--- config.mk ---
export PLATFORM = asap7
export DESIGN_NAME = multi_div_sched
export DESIGN_NICKNAME = d
export VERILOG_FILES = /design/src/rtl/multi_div_pkg.sv /design/src/rtl/multi_div_sched_rr_pick.sv /design/src/rtl/multi_div_sched.sv
export SDC_FILE = /design/constraint.sdc
export NUM_CORES = 1
export LEC_CHECK = 0
export BUFFER_PORTS_ARGS = -buffer_cell BUFx2_ASAP7_75t_R
export CELL_PAD_IN_SITES_DETAIL_PLACEMENT = 1
export CELL_PAD_IN_SITES_GLOBAL_PLACEMENT = 2
export CORE_AREA = 1 1 45.8 46
export CORNER = BC
export CTS_CLUSTER_SIZE = 20
export DETAILED_ROUTE_END_ITERATION = 12
export DIE_AREA = 0 0 46.8 47
export PLACE_DENSITY_LB_ADDON = 0.08
export SLEW_MARGIN = 20
export SYNTH_ARGS = -nofsm -noshare
export SYNTH_HDL_FRONTEND = slang
export SYNTH_SLANG_ARGS = --single-unit
--- constraint.sdc ---
# times in ps, capacitances in fF
create_clock -name clk -period 1655 [get_ports clk]
set_input_delay 248.25 -clock clk [delete_from_list [all_inputs] [get_ports clk]]
set_output_delay 248.25 -clock clk [all_outputs]
set_load 1 [all_outputs]
--- src/rtl/multi_div_pkg.sv ---
// Shared types and constants for the round-robin scheduler in front of the
// iterative multi_div engine.
package multi_div_pkg;

   typedef enum logic {
      IDLE = 1'b0,
      WAIT = 1'b1
   } sched_state_e;

   localparam logic OP_MUL = 1'b0;
   localparam logic OP_DIV = 1'b1;

   // Covers watchdog limits up to 4095 cycles (SIZE_A=128 at one iteration per cycle plus slack).
   localparam int WD_W = 12;

   function automatic int md_latency(input int size_a, input int fast_mode);
      return size_a / fast_mode;
   endfunction

endpackage

--- src/rtl/multi_div_sched_rr_pick.sv ---
// Combinational round-robin selector: the first requester at or after ptr,
// scanning upward with wrap, as a one-hot vector plus its index.
module rr_pick #(
   parameter int NUM_REQ = 4,
   parameter int PTR_W   = 2
) (
   input  logic [NUM_REQ-1:0] req,
   input  logic [PTR_W-1:0]   ptr,
   output logic [NUM_REQ-1:0] winner,
   output logic [PTR_W-1:0]   winner_idx,
   output logic               any
);

   logic [NUM_REQ-1:0] at_or_after;
   logic [NUM_REQ-1:0] hi_req;
   logic [NUM_REQ-1:0] pick;

   generate
      for (genvar gi = 0; gi < NUM_REQ; gi++) begin : g_mask
         assign at_or_after[gi] = (PTR_W'(gi) >= ptr);
      end
   endgenerate

   // Requests at/above the pointer take precedence; otherwise wrap to the bottom.
   assign hi_req = req & at_or_after;
   assign pick   = (|hi_req) ? hi_req : req;
   assign winner = pick & (~pick + NUM_REQ'(1));
   assign any    = |req;

   always_comb begin
      winner_idx = '0;
      for (int i = 0; i < NUM_REQ; i++) begin
         if (winner[i]) winner_idx = winner_idx | PTR_W'(i);
      end
   end

endmodule

--- src/rtl/multi_div_sched.sv ---
// Round-robin scheduler sharing one multi_div engine among NUM_REQ requesters,
// one operation in flight, with a sticky watchdog on engine completion.
module multi_div_sched
   import multi_div_pkg::*;
#(
   parameter int NUM_REQ   = 4,
   parameter int SIZE_A    = 128,
   parameter int SIZE_B    = 64,
   parameter int FAST_MODE = 2,
   parameter int WD_SLACK  = 4
) (
   input  logic                        clk,
   input  logic                        reset,
   input  logic [NUM_REQ-1:0]          req,
   input  logic [NUM_REQ-1:0]          req_select,
   input  logic [NUM_REQ*SIZE_A-1:0]   req_a,
   input  logic [NUM_REQ*SIZE_B-1:0]   req_b,
   output logic [NUM_REQ-1:0]          gnt,
   output logic [NUM_REQ-1:0]          done,
   output logic [SIZE_A+SIZE_B-1:0]    result,
   output logic                        err,
   output logic                        busy,
   output logic                        md_en,
   output logic                        md_select,
   output logic [SIZE_A-1:0]           md_a,
   output logic [SIZE_B-1:0]           md_b,
   input  logic [SIZE_A+SIZE_B-1:0]    md_P,
   input  logic                        md_valid
);

   localparam int PTR_W    = $clog2(NUM_REQ);
   localparam int LAT      = md_latency(SIZE_A, FAST_MODE);
   // md_valid is still accepted in the cycle the watchdog equals this value,
   // so a timeout's done lands WD_SLACK cycles after the nominal done.
   localparam int WD_LIMIT = LAT + 1 + WD_SLACK;
   localparam logic [WD_W-1:0] WD_LIMIT_V = WD_W'(WD_LIMIT);

   sched_state_e             state_reg, state_next;
   logic [PTR_W-1:0]         ptr_reg, ptr_next;
   logic [PTR_W-1:0]         owner_reg, owner_next;
   logic [WD_W-1:0]          wd_reg, wd_next;
   logic [NUM_REQ-1:0]       gnt_reg, gnt_next;
   logic [NUM_REQ-1:0]       done_reg, done_next;
   logic [SIZE_A+SIZE_B-1:0] result_reg, result_next;
   logic                     err_reg, err_next;
   logic                     md_en_reg, md_en_next;
   logic                     md_select_reg, md_select_next;
   logic [SIZE_A-1:0]        md_a_reg, md_a_next;
   logic [SIZE_B-1:0]        md_b_reg, md_b_next;

   logic [NUM_REQ-1:0]       pick_onehot;
   logic [PTR_W-1:0]         pick_idx;
   logic                     pick_any;

   logic [SIZE_A-1:0]        a_slice [NUM_REQ];
   logic [SIZE_B-1:0]        b_slice [NUM_REQ];

   generate
      for (genvar gi = 0; gi < NUM_REQ; gi++) begin : g_slice
         assign a_slice[gi] = req_a[gi*SIZE_A +: SIZE_A];
         assign b_slice[gi] = req_b[gi*SIZE_B +: SIZE_B];
      end
   endgenerate

   rr_pick #(
      .NUM_REQ (NUM_REQ),
      .PTR_W   (PTR_W)
   ) u_rr_pick (
      .req        (req),
      .ptr        (ptr_reg),
      .winner     (pick_onehot),
      .winner_idx (pick_idx),
      .any        (pick_any)
   );

   always_ff @(posedge clk or posedge reset) begin
      if (reset) begin
         state_reg     <= IDLE;
         ptr_reg       <= '0;
         owner_reg     <= '0;
         wd_reg        <= '0;
         gnt_reg       <= '0;
         done_reg      <= '0;
         result_reg    <= '0;
         err_reg       <= 1'b0;
         md_en_reg     <= 1'b0;
         md_select_reg <= 1'b0;
         md_a_reg      <= '0;
         md_b_reg      <= '0;
      end else begin
         state_reg     <= state_next;
         ptr_reg       <= ptr_next;
         owner_reg     <= owner_next;
         wd_reg        <= wd_next;
         gnt_reg       <= gnt_next;
         done_reg      <= done_next;
         result_reg    <= result_next;
         err_reg       <= err_next;
         md_en_reg     <= md_en_next;
         md_select_reg <= md_select_next;
         md_a_reg      <= md_a_next;
         md_b_reg      <= md_b_next;
      end
   end

   always_comb begin
      state_next     = state_reg;
      ptr_next       = ptr_reg;
      owner_next     = owner_reg;
      wd_next        = wd_reg;
      gnt_next       = '0;
      done_next      = '0;
      result_next    = result_reg;
      err_next       = err_reg;
      md_en_next     = 1'b0;
      md_select_next = md_select_reg;
      md_a_next      = md_a_reg;
      md_b_next      = md_b_reg;

      case (state_reg)
         IDLE: begin
            if (pick_any) begin
               gnt_next       = pick_onehot;
               md_en_next     = 1'b1;
               md_select_next = req_select[pick_idx];
               md_a_next      = a_slice[pick_idx];
               md_b_next      = b_slice[pick_idx];
               owner_next     = pick_idx;
               ptr_next       = (pick_idx == PTR_W'(NUM_REQ - 1)) ? '0 : pick_idx + PTR_W'(1);
               wd_next        = '0;
               state_next     = WAIT;
            end
         end
         WAIT: begin
            wd_next = wd_reg + WD_W'(1);
            if (md_valid) begin
               result_next = md_P;
               done_next   = NUM_REQ'(1) << owner_reg;
               state_next  = IDLE;
            end else if (wd_reg == WD_LIMIT_V) begin
               err_next    = 1'b1;
               result_next = '0;
               done_next   = NUM_REQ'(1) << owner_reg;
               state_next  = IDLE;
            end
         end
         default: state_next = IDLE;
      endcase
   end

   assign gnt       = gnt_reg;
   assign done      = done_reg;
   assign result    = result_reg;
   assign err       = err_reg;
   assign busy      = (state_reg == WAIT);
   assign md_en     = md_en_reg;
   assign md_select = md_select_reg;
   assign md_a      = md_a_reg;
   assign md_b      = md_b_reg;

endmodule
## Word level (Yosys, flattened, before mapping)

Index checks and enable logic that the tools add are counted.

- Register bits after elaboration: 412
- Bits of input ports: 971
- Output and inout bits: 396

- $add $sub $neg: 3
- $lt $le $gt $ge: 5
- Equality and inequality tests: 3
- Shift-type cells: 1
- Muxes and demuxes: 27
- Bitwise operators: 6
- Reduce and logical (&&, ||, !) cells: 6

Operator list:

| operator | count |
|---|---|
| 2-to-1 mux 192 bit | 2 |
| binary-select mux 128 bit (select 2 bit) | 1 |
| 2-to-1 mux 128 bit | 2 |
| binary-select mux 64 bit (select 2 bit) | 1 |
| 2-to-1 mux 64 bit | 2 |
| 2-to-1 mux 4 bit | 6 |
| case mux 12 bit (2 select lines) | 1 |
| adder 12 x 1 -> 12 bit (second input constant) | 1 |
| equality test 12 x 7 -> 1 bit (second input constant) | 1 |
| 2-to-1 mux 12 bit | 1 |
| bitwise AND 4 bit | 2 |
| OR reduction 4 bit | 2 |
| 2-to-1 mux 1 bit | 6 |
| 2-to-1 mux 2 bit | 3 |
| adder 4 x 1 -> 4 bit (second input constant) | 1 |
| greater-or-equal comparator 1 x 2 -> 1 bit (first input constant) | 2 |
| NOT 4 bit | 1 |
| AND reduction 2 bit | 2 |
| << shifter 1 x 2 -> 4 bit (first input constant) | 1 |
| greater-or-equal comparator 3 bit (second input constant) | 1 |
| < comparator 2 x 3 -> 1 bit (second input constant) | 1 |
| NOT 2 -> 3 bit | 1 |
| AND reduction 3 bit | 1 |
| adder 2 x 1 -> 2 bit (second input constant) | 1 |
| 7 further kinds | 8 |

## Longest topological paths before layout

Gate-level depths: netlist of the first run.

- Depth after elaboration: 14
- Depth in mapped cells: 9

## Cells and area by module

From an unflattened synthesis of the first run, not the netlist that was laid out.

- Cells, all modules: 2716
- Area, all modules: 367.606 µm²

Modules (own cells, without submodules):

| module | times used | cells each | area an instance (µm²) | sequential area each (µm²) |
|---|---|---|---|---|
| multi_div_sched | 1 | 2687 | 364.485 | 156.181 |
| rr_pick | 1 | 29 | 3.120 | 0.000 |

## Worst setup path before layout of the first run

Ideal clock, no wire load.

- Kind: in2reg
- Start: input port req[3]
- End: register md_b_reg[3], in the netlist md_b[3]
- Data arrival time: 410.4 ps
- Required time: 1639.4 ps
- Setup slack: 1229.0 ps
- Stages on the path: 9
- Buffers on the path: 4
- Cell sequence: BUFx6f > OR4x2 > NAND2x2 > AO221x1 > BUFx3 > BUFx12f > BUFx12f > AOI211x1 > AOI221x1

- Longest elaborated chain between the ends: 13

RTL lines:

| element | RTL line | RTL |
|---|---|---|
| from (decl) | multi_div_sched.sv:14 | `input logic [NUM_REQ-1:0] req,` |
| bitwise AND 4 bit | multi_div_sched_rr_pick.sv:25 | `assign hi_req = req & at_or_after;` |
| OR reduction 4 bit | multi_div_sched_rr_pick.sv:26 | `assign pick = (\|hi_req) ? hi_req : req;` |
| 2-to-1 mux 4 bit | multi_div_sched_rr_pick.sv:26 |  |
| NOT 4 bit | multi_div_sched_rr_pick.sv:27 | `assign winner = pick & (~pick + NUM_REQ'(1));` |
| adder 4 x 1 -> 4 bit | multi_div_sched_rr_pick.sv:27 |  |
| bitwise AND 4 bit | multi_div_sched_rr_pick.sv:27 |  |
| 2-to-1 mux 1 bit | multi_div_sched_rr_pick.sv:33 | `if (winner[i]) winner_idx = winner_idx \| PTR_W'(i);` |
| 2-to-1 mux 2 bit (2 in series) | multi_div_sched_rr_pick.sv:33 |  |
| NOT 2 -> 3 bit (not written as such) | multi_div_sched.sv:127 | `md_b_next = b_slice[pick_idx];` |
| binary-select mux 64 bit (select 2 bit) | multi_div_sched.sv:127 |  |
| 2-to-1 mux 64 bit (not written as such) (2 in series) | multi_div_sched.sv:127 |  |
| to (signal assigned) | multi_div_sched.sv:102 | `md_b_reg <= md_b_next;` |
| to (decl) | multi_div_sched.sv:49 | `logic [SIZE_B-1:0] md_b_reg, md_b_next;` |

Parallel ways exist; a longest one is shown, timed or not. The select of a mux whose other input is x is not followed.
A chain may end at the register's enable or synchronous reset.

## Final worst setup path of the first run

- Start: input port req[1]
- End: register md_a_reg[82], in the netlist md_a[82]

- Longest elaborated chain between the ends: 13

RTL lines:

| element | RTL line | RTL |
|---|---|---|
| bitwise AND 4 bit | multi_div_sched_rr_pick.sv:25 |  |
| OR reduction 4 bit | multi_div_sched_rr_pick.sv:26 |  |
| 2-to-1 mux 4 bit | multi_div_sched_rr_pick.sv:26 |  |
| NOT 4 bit | multi_div_sched_rr_pick.sv:27 |  |
| adder 4 x 1 -> 4 bit | multi_div_sched_rr_pick.sv:27 |  |
| bitwise AND 4 bit | multi_div_sched_rr_pick.sv:27 |  |
| 2-to-1 mux 1 bit | multi_div_sched_rr_pick.sv:33 |  |
| 2-to-1 mux 2 bit (2 in series) | multi_div_sched_rr_pick.sv:33 |  |
| NOT 2 -> 3 bit (not written as such) | multi_div_sched.sv:126 | `md_a_next = a_slice[pick_idx];` |
| binary-select mux 128 bit (select 2 bit) | multi_div_sched.sv:126 |  |
| 2-to-1 mux 128 bit (not written as such) (2 in series) | multi_div_sched.sv:126 |  |
| to (signal assigned) | multi_div_sched.sv:101 | `md_a_reg <= md_a_next;` |
| to (decl) | multi_div_sched.sv:48 | `logic [SIZE_A-1:0] md_a_reg, md_a_next;` |

Parallel ways exist; a longest one is shown, timed or not. The select of a mux whose other input is x is not followed.

==> results of run 1 <==
==> power by group <==
part           internal [mW]  total, mW  leakage [nW]  switching, mW
Combinational          0.320      0.678           140          0.357
Clock                  0.270      0.430          15.5          0.160
Sequential             0.463      0.515          48.0         0.0525
Total                   1.05       1.62           204          0.570
==> worst max path at each step <==
stage                       endpoint  slack [ps]
2_1_floorplan         busy$_DFF_PP0_         616
3_3_place_gp    md_a[97]$_DFFE_PP0P_         951
3_5_place_dp   md_a[106]$_DFFE_PP0P_         948
4_1_cts         md_a[82]$_DFFE_PP0P_        1030
5_1_grt         md_a[97]$_DFFE_PP0P_        1014
6_report        md_a[82]$_DFFE_PP0P_        1032
==> metrics by stage <==
step | area [sq um] | hold slack (ps) | total power, mW | std cells
2_1_floorplan | 367 | 35.8 | 0.964 | 2667
3_3_place_gp | 461 | 42.6 | 1.21 | 4205
3_5_place_dp | 461 | 42.5 | 1.21 | 4205
4_1_cts | 476 | 43.2 | 1.64 | 4256
5_1_grt | 479 | 44.3 | 1.69 | 4265
6_report | 479 | 40.3 | 1.62 | 4265
==> cell usage in the layout (no fill, tap or decap), types with 5 or more instances in the layout <==
cell type / Yosys / routed
BUFx2: 241 / 1370
INVx1: 422 / 420
DFFASRHQNx1: 412 / 412
TIEHIx1: 1 / 412
OA211x2: 278 / 278
AO32x1: 192 / 192
AO21x1: 174 / 173
AOI221x1: 115 / 115
OAI22x1: 115 / 115
AOI211x1: 114 / 114
AO222x2: 78 / 78
BUFx24: 0 / 26
BUFx3: 26 / 21
BUFx6f: 2 / 13
AND3x1: 12 / 12
BUFx16f: 0 / 12
OAI21x1: 7 / 7
NOR2x1: 7 / 7
OR2x2: 6 / 6
BUFx8: 0 / 6
AND2x2: 6 / 5
BUFx12: 0 / 5
==> routing by layer <==
| metal | global-route usage, % | wire (um) | up-vias |
|---|---|---|---|
| M2 | 19.8 | 6790 | 18775 |
| M6 | 0 | 3 | 0 |
| M5 | 6.01 | 2010 | 2 |
| M1 | - | - | 11313 |
| M7 | 0 | 0 | - |
| M3 | 16.9 | 7670 | 2329 |
| M4 | 7.68 | 2920 | 854 |
==> area by class of cell <==
type                    count  area share, %
well taps                 416           2.53
repair buffers           1408           22.2
multi-input cells        1143           31.8
tie cells                 412           3.76
flip-flops and latches    412           32.6
clock inverters             6          0.113
clock buffers              45           3.11
inverters                 423           3.88
==> logic make-up (layout without fill, tap and decap cells) <==
logic type                count (synthesis)  in the layout  synth area share, %
AOI/OAI and AO/OA                      1090           1090                 42.1
other                                     1            412               0.0125
buffers and inverters                   700           1882                 11.6
and+or+nand+nor                          51             51                 1.38
xor gates and xnor gates                  2              2               0.0919
DFF                                     412            412                 44.7
==> results, run 1 <==
- The flow ran to the end, and the final reports show no timing, DRC or antenna violations.
- At the later pin of the worst-skew pair, clock insertion delay measures between 70 and 80 ps.
- The die covers approximately 0.0022 sq mm.
- Timing analysis after detailed placement gives a worst setup slack of 948 ps.
- The die is 46.8 um wide.
- In the synthesized netlist, the number of instances is between 2,000 and 2,500.
- The critical register-to-register path startpoint is busy$_DFF_PP0_.
- The most used flip-flop cell after synthesis is DFFASRHQNx1.
- The worst-case clock skew is 5.68 ps.
- The die is between 40 and 50 um tall.
- The number of sinks handled by clock tree synthesis is 412.
- For flop-to-flop paths, the worst setup slack is between 1000 and 1500 ps.
- The clock-pin slew of the registers on the worst-case setup and hold paths is between 10 and 15 ps.
- By area the synthesized netlist is led by DFFASRHQNx1 45%, OA211x2 9.3%, AOI221x1 6.7%, AO32x1 6.4%, AOI211x1 5.7%.
- Dividing the detail-routed via count by the number of cells gives 7.80.
- The synthesized design spends more area on one cell type than any other, namely DFFASRHQNx1.
- The TritonCTS clock tree is built.
- The cell area that synthesis handed to floorplanning was 349 sq um.
- The final-report setup violation count is 0.
- The post-synthesis sequential element count is 412.
- During I/O placement, the number of pins put on the boundary was 1,367.
- The number of hold buffers added after CTS was 0.
- The multi-input combinational cells in the finished layout cover a total of 152 sq um.
- The register with the most flip-flops in the layout has 192 of them.
- The maximum number of pins on one net before global-route repair is 142.
- The headroom to the max-slew limit is 18.4%.
- In this run the critical register-to-register path is captured at md_b[8]$_DFFE_PP0P_.
- Global routing finished with a remaining overflow of 0.
- The number of gates resized after CTS was 0.
- The worst setup path is of the in -> reg kind.
- For the final routed database, the setup TNS stands at 0 ps.
- The starting utilization of the core area is 17.4%.
- In this run the remaining antenna-violating nets after routing total 0.
- In the finished design, the share of the clock period the worst path needs comes to 37.6%.
- After detailed routing, the total wire length is 19,400 um.
- The sequential cell area is ~160 sq um.
- The clock buffer count from CTS is 28.
- Row generation in the floorplan step produced 166 rows.
- Summed over all nets, the half-perimeter wirelength after detailed placement is 14,500 um.
- The ratio of cells with drive above 1 in the final layout is approximately 48%.
- The via count of the first global-routing pass is 30,477.
- The highest clock rate is 1610 MHz.
- The core box area is 0.00201 sq mm.
- The static leakage is 204 nW.
- The first element of the critical path is req[1].
- The type of origin of the critical path is a primary input.
- The number of nets at the end of the flow is roughly 4,800.
- In this run the deepest clock path goes through 3 buffers.
- The iteration count of the initial detailed-routing pass is 6.
- The reported max-cap violation count is 0.
- The launch instance of the worst min-delay path is err$_DFFE_PP0P_.
- The area growth from synthesis to final layout is 37.2%.
- The required arrival time at the worst endpoint is 1718 ps.
- The slowest stage cell on the critical path is OA21x2.
- The clock root buffer is BUFx16f.
- The highest cell delay on the worst timing path is ~76 ps.
- The path with the worst hold slack has its endpoint at err$_DFFE_PP0P_.
- The post-synthesis sequential area ratio is 44.7%.
- At the worst endpoint, the arrival time is 686 ps.
- The number of buffer and inverter instances along the worst setup path is 2.
- The count of different cell masters after synthesis is 39.
- The path type of the worst min-delay path is reg -> reg.
- The final-layout fill cell count is 10,176.
- In the synthesized netlist, the cells that appear most often are 422 x INVx1, 412 x DFFASRHQNx1, 278 x OA211x2.
- The placer's final routability congestion estimate is about 0.6.
- The hold violation total from the final report is 0.
- Broken down by cell family, the worst path's largest delay share belongs to compound AO/OA/AOI/OAI gates.
- Setup slack on the critical path of the routed design comes to just over 1000 ps.
- The first global-routing pass estimated 25,400 um of wire.
- For this run, the number of Yosys warnings is 1.
- The cell depth of the worst hold path is 1.
- The final core utilization is 23.9%.
- The fraction of synthesis flops using an asynchronous set or reset pin is 100%.
- The total track usage is 10.0%.
- At the pin with the least slew margin, the transition time is 261 ps.
- The number of pins with negative max-slew slack in the final report came to 0.
- Port buffering added ~1,400 buffers.
- The violation count after the first detailed-routing iteration is 832.
- The critical path runs through a total of 7 cells.
- The number of antenna cells inserted is 0.
- After detailed routing, the average wire length per cell comes to 4.54 um.
- Power spread over the standard cell area amounts to 3390 mW/mm^2.
- Each instance of the synthesized netlist takes up on average roughly 0.15 sq um.
- The worst setup path is captured at a flop.
- The number of cells on the worst reg-to-reg path is 6.
- The signal on the critical path passes through BUFx2 -> OR2x2 -> NAND2x2 -> OA21x2 -> BUFx6f -> AO21x1 -> AO222x2.
- Once the clock tree was built, the setup fixing pass inserted 0 buffers.
- VDD sags by at most roughly 0.0013 V.
- By instance count, the leading cell after synthesis is INVx1.
- Setup repair after global routing left no endpoint under its margin.
- The top fanout value on the critical path is about 110.
- In this run the number of H-tree levels came out at 1.
- The DRC violation count after routing is 0.
- The fraction of synthesized cell area taken by the top area cell type is 44.7%.
- Counting I/O delays and the setup requirement, the final critical path takes between 600 and 700 ps.
- The final route contains 33,273 vias.
No activity file was read; power rests on OpenSTA's default activity.
==> run 2: changes to the inputs <==
==> constraint.sdc (replaced) <==
# times in ps, capacitances in fF
create_clock -name clk -period 560 [get_ports clk]
set_input_delay 84 -clock clk [delete_from_list [all_inputs] [get_ports clk]]
set_output_delay 84 -clock clk [all_outputs]
set_load 1 [all_outputs]
==> run 2 against run 1 <==
Net effect:
- design area up 0.55%
- via count up 0.11%
- die area unchanged
- clock power rose to 2.9 times the previous value
- global-route usage up 0.086 points
- total power rose to 2.9 times the previous value
- clock skew up 5.9 ps
- critical path depth down 1
- non-clock buffer count up 18
- largest cell class unchanged
==> results, run 2 (synthesized netlist as in run 1, its figures left out) <==
- The number of pins with negative max-slew slack in the final report is 0 (unchanged).
- The total detailed-routing wirelength is 19,400 um (+0.25%).
- The endpoint arrival time on the critical path was 448 ps (-237 ps).
- The die height was 47 um (unchanged).
- The total power per unit cell area is 9930 mW/mm^2 (+190%).
- STA classifies the critical path startpoint as a flop.
- The average via count per standard cell came to 7.77 (-0.36%).
- The design area is 482 sq um (+0.55%).
- The clock buffer count from CTS is 29 (+3.6%).
- The root buffer cell chosen for the clock tree is BUFx16f.
- Walking the worst path, the cells encountered are OAI21x1 -> AO221x2 -> BUFx3 -> OA211x2 -> AOI211x1 -> AOI221x1.
- The area enclosed by the die boundary is 0.00220 sq mm (unchanged).
- The DRC violation count after routing is 0 (unchanged).
- The accumulated negative setup slack came to 0 ps (unchanged).
- The number of antenna cells inserted was 0 (unchanged).
- The flow ran to the end, and the final reports show no timing, DRC or antenna violations.
- The ratio of cells with drive above 1 in the final layout came to 48.3% (+0.27 points).
- The first-pass GRT wire length is 25,700 um (+1.1%).
- In the layout the commonest cells are 1,367 x BUFx2, 420 x INVx1, 412 x DFFASRHQNx1, 412 x TIEHIx1, 278 x OA211x2.
- The final-layout fill cell count was 10,272 (+0.94%).
- The non-filler instance count after layout is 4,285 (+0.47%).
- The sequential cell area is 156 sq um (unchanged).
- The part of the power in registers was 31.8% (about the same).
- The clock period minus worst slack is 390 ps.
- The TritonCTS clock tree is built.
- The number of placed instances, taps included is 4,224 (+0.45%).
- The port buffer count was 1,366 (unchanged).
- The hold buffer count at cts is 0 (unchanged).
- The worst hold path belongs to the class in -> async.
- The starting utilization of the core area is 17.4% (unchanged).
- The number of nets still failing antenna checks after routing is 0 (unchanged).
- The remaining global-route overflow is 0 (unchanged).
- The final-report setup violation count is 0 (unchanged).
- The core box area was 0.00201 sq mm (unchanged).
- The worst hold margin was 11.4 ps (-28.9 ps).
- The number of standard-cell rows in the floorplan is 166 (unchanged).
- The number of top-level design ports is 1,367 (unchanged).
- The endpoint class of the critical path is a flop.
- The flip-flop count of the largest register after layout is 192 (unchanged).
- The iteration count of the initial detailed-routing pass was 4 (-2).
- Setup repair after global routing left no endpoint under its margin.
- The average wire length per cell after detail routing is 4.54 um (-0.22%).
- The top fanout value on the critical path came to 70 (-33%).
- The required arrival time at the worst endpoint was 618 ps (-1099 ps).
- The most frequent standard cell in the layout excluding fill and tap cells is BUFx2.
- The static leakage is 206 nW (+1.3%).
- The maximum number of pins on one net before global-route repair is 159 (+12%).
- From synthesis to final layout, the design area changed by 37.9%.
- The cell area after placement is 463 sq um (+0.61%).
- The total track usage came to 10.1% (+0.086 points).
- The internal power is 3.06 mW (+190%).
- The floorplan die width is 46.8 um (unchanged).
- The number of sinks handled by clock tree synthesis is 412 (unchanged).
- The portion of total power attributed to combinational logic came to 41.9% (about the same).
- The later-pin clock latency in the skew report is 77 ps (+5 ps).
- The depth of the worst register-to-register path was 6 (unchanged).
- The switching power is 1.72 mW (+200%).
- The reported max-cap violation count is 0 (unchanged).
- The violation count after the first detailed-routing iteration is 748 (-10%).
- The headroom to the max-slew limit is 19.4% (+0.99 points).
- The post-CTS resize count came to 0 (unchanged).
- Dividing the final minimum period by the clock period gives 69.6%.
- The worst-case vdd ir drop is 0.00366 V (+170%).
- The worst-case clock skew is 11.6 ps (+5.89 ps).
- The level count of the clock H-tree is 1 (unchanged).
- The number of nets at the end of the flow was 4,818 (+0.40%).
- The maximum clock path buffer count is 3 (unchanged).
- The worst slack at placement came to 187 ps (-762 ps).
- The clock-pin slew of the registers on the worst-case setup and hold paths came to 14 ps (about the same).
- The highest cell delay on the worst timing path is 78 ps (+2 ps).
- The final core utilization is 24.0% (+0.13 points).
- The via count of the first global-routing pass is 30,948 (+1.5%).
- The highest clock rate is 2560 MHz.
- The area occupied by multi-input gates is 152 sq um (unchanged).
- The relative contribution of the clock network to total power is 26.3% (-0.2 points).
- The slowest stage cell on the critical path is DFFASRHQNx1.
- The slew of the pin with the lowest slew margin is 258 ps (-3.16 ps).
- The worst-case setup margin in the final layout came to 170 ps (-862 ps).
- The total design power is 4.78 mW (+190%).
- The placer's final routability congestion estimate is 0.579 (-0.69%).
- The final HPWL from detailed placement is 14,700 um (+1.6%).
- The via count of the routed design was 33,308 (+0.11%).
- The post-CTS repair timing setup buffer count is 0 (unchanged).
- The net switching fraction of the power is 35.9% (+0.78 points).
- The worst setup path is of the reg -> reg kind.
- The hold violation total from the final report is 0 (unchanged).
-- run 2: layout make-up --
cell class	count	share of cell area (%)
Sequential cell	412	32.4
Multi-Input combinational cell	1143	31.6
Timing Repair Buffer	1426	22.5
Inverter	423	3.87
Tie cell	412	3.74
Clock buffer	37	2.82
Tap cell	416	2.52
Clock inverter	16	0.412
-- run 2: power groups by stage --
stage	Combinational [mW]	Sequential [mW]	Clock (mW)
2_1_floorplan	1.30	1.53	0
3_3_place_gp	2.03	1.55	0
3_5_place_dp	2.03	1.54	0
4_1_cts	2.03	1.52	1.30
5_1_grt	2.13	1.54	1.33
6_report	2.00	1.52	1.26
-- run 2: worst paths after layout --
| path | slack (ps) | start | endpoint |
|---|---|---|---|
| max in group asynchronous | 385 | reset | md_a[6]$_DFFE_PP0P_ |
| hold reg to reg | 38 | err$_DFFE_PP0P_ | err$_DFFE_PP0P_ |
| setup / recovery | 170 | ptr_reg[1]$_DFFE_PP0P_ | md_b[7]$_DFFE_PP0P_ |
| min in group clk | 18 | req_a[468] | md_a[84]$_DFFE_PP0P_ |
| hold / removal | 11 | reset | md_b[16]$_DFFE_PP0P_ |
| setup reg to reg | 170 | ptr_reg[1]$_DFFE_PP0P_ | md_b[7]$_DFFE_PP0P_ |
-- run 2: critical path, delay by kind of cell (launching register included) --
family,cells,cell delay [ps]
AO/OA/AOI/OAI,5,183
flip-flops,1,78
buffers and inverters,1,43
-- run 2: routing by layer --
metal | up-vias | track usage [%] | wire [um]
M7 | - | 0 | 4
M5 | 10 | 6.13 | 2030
M1 | 11352 | - | -
M4 | 874 | 7.50 | 2850
M2 | 18790 | 20.1 | 6900
M6 | 2 | 0 | 4
M3 | 2280 | 17.0 | 7640
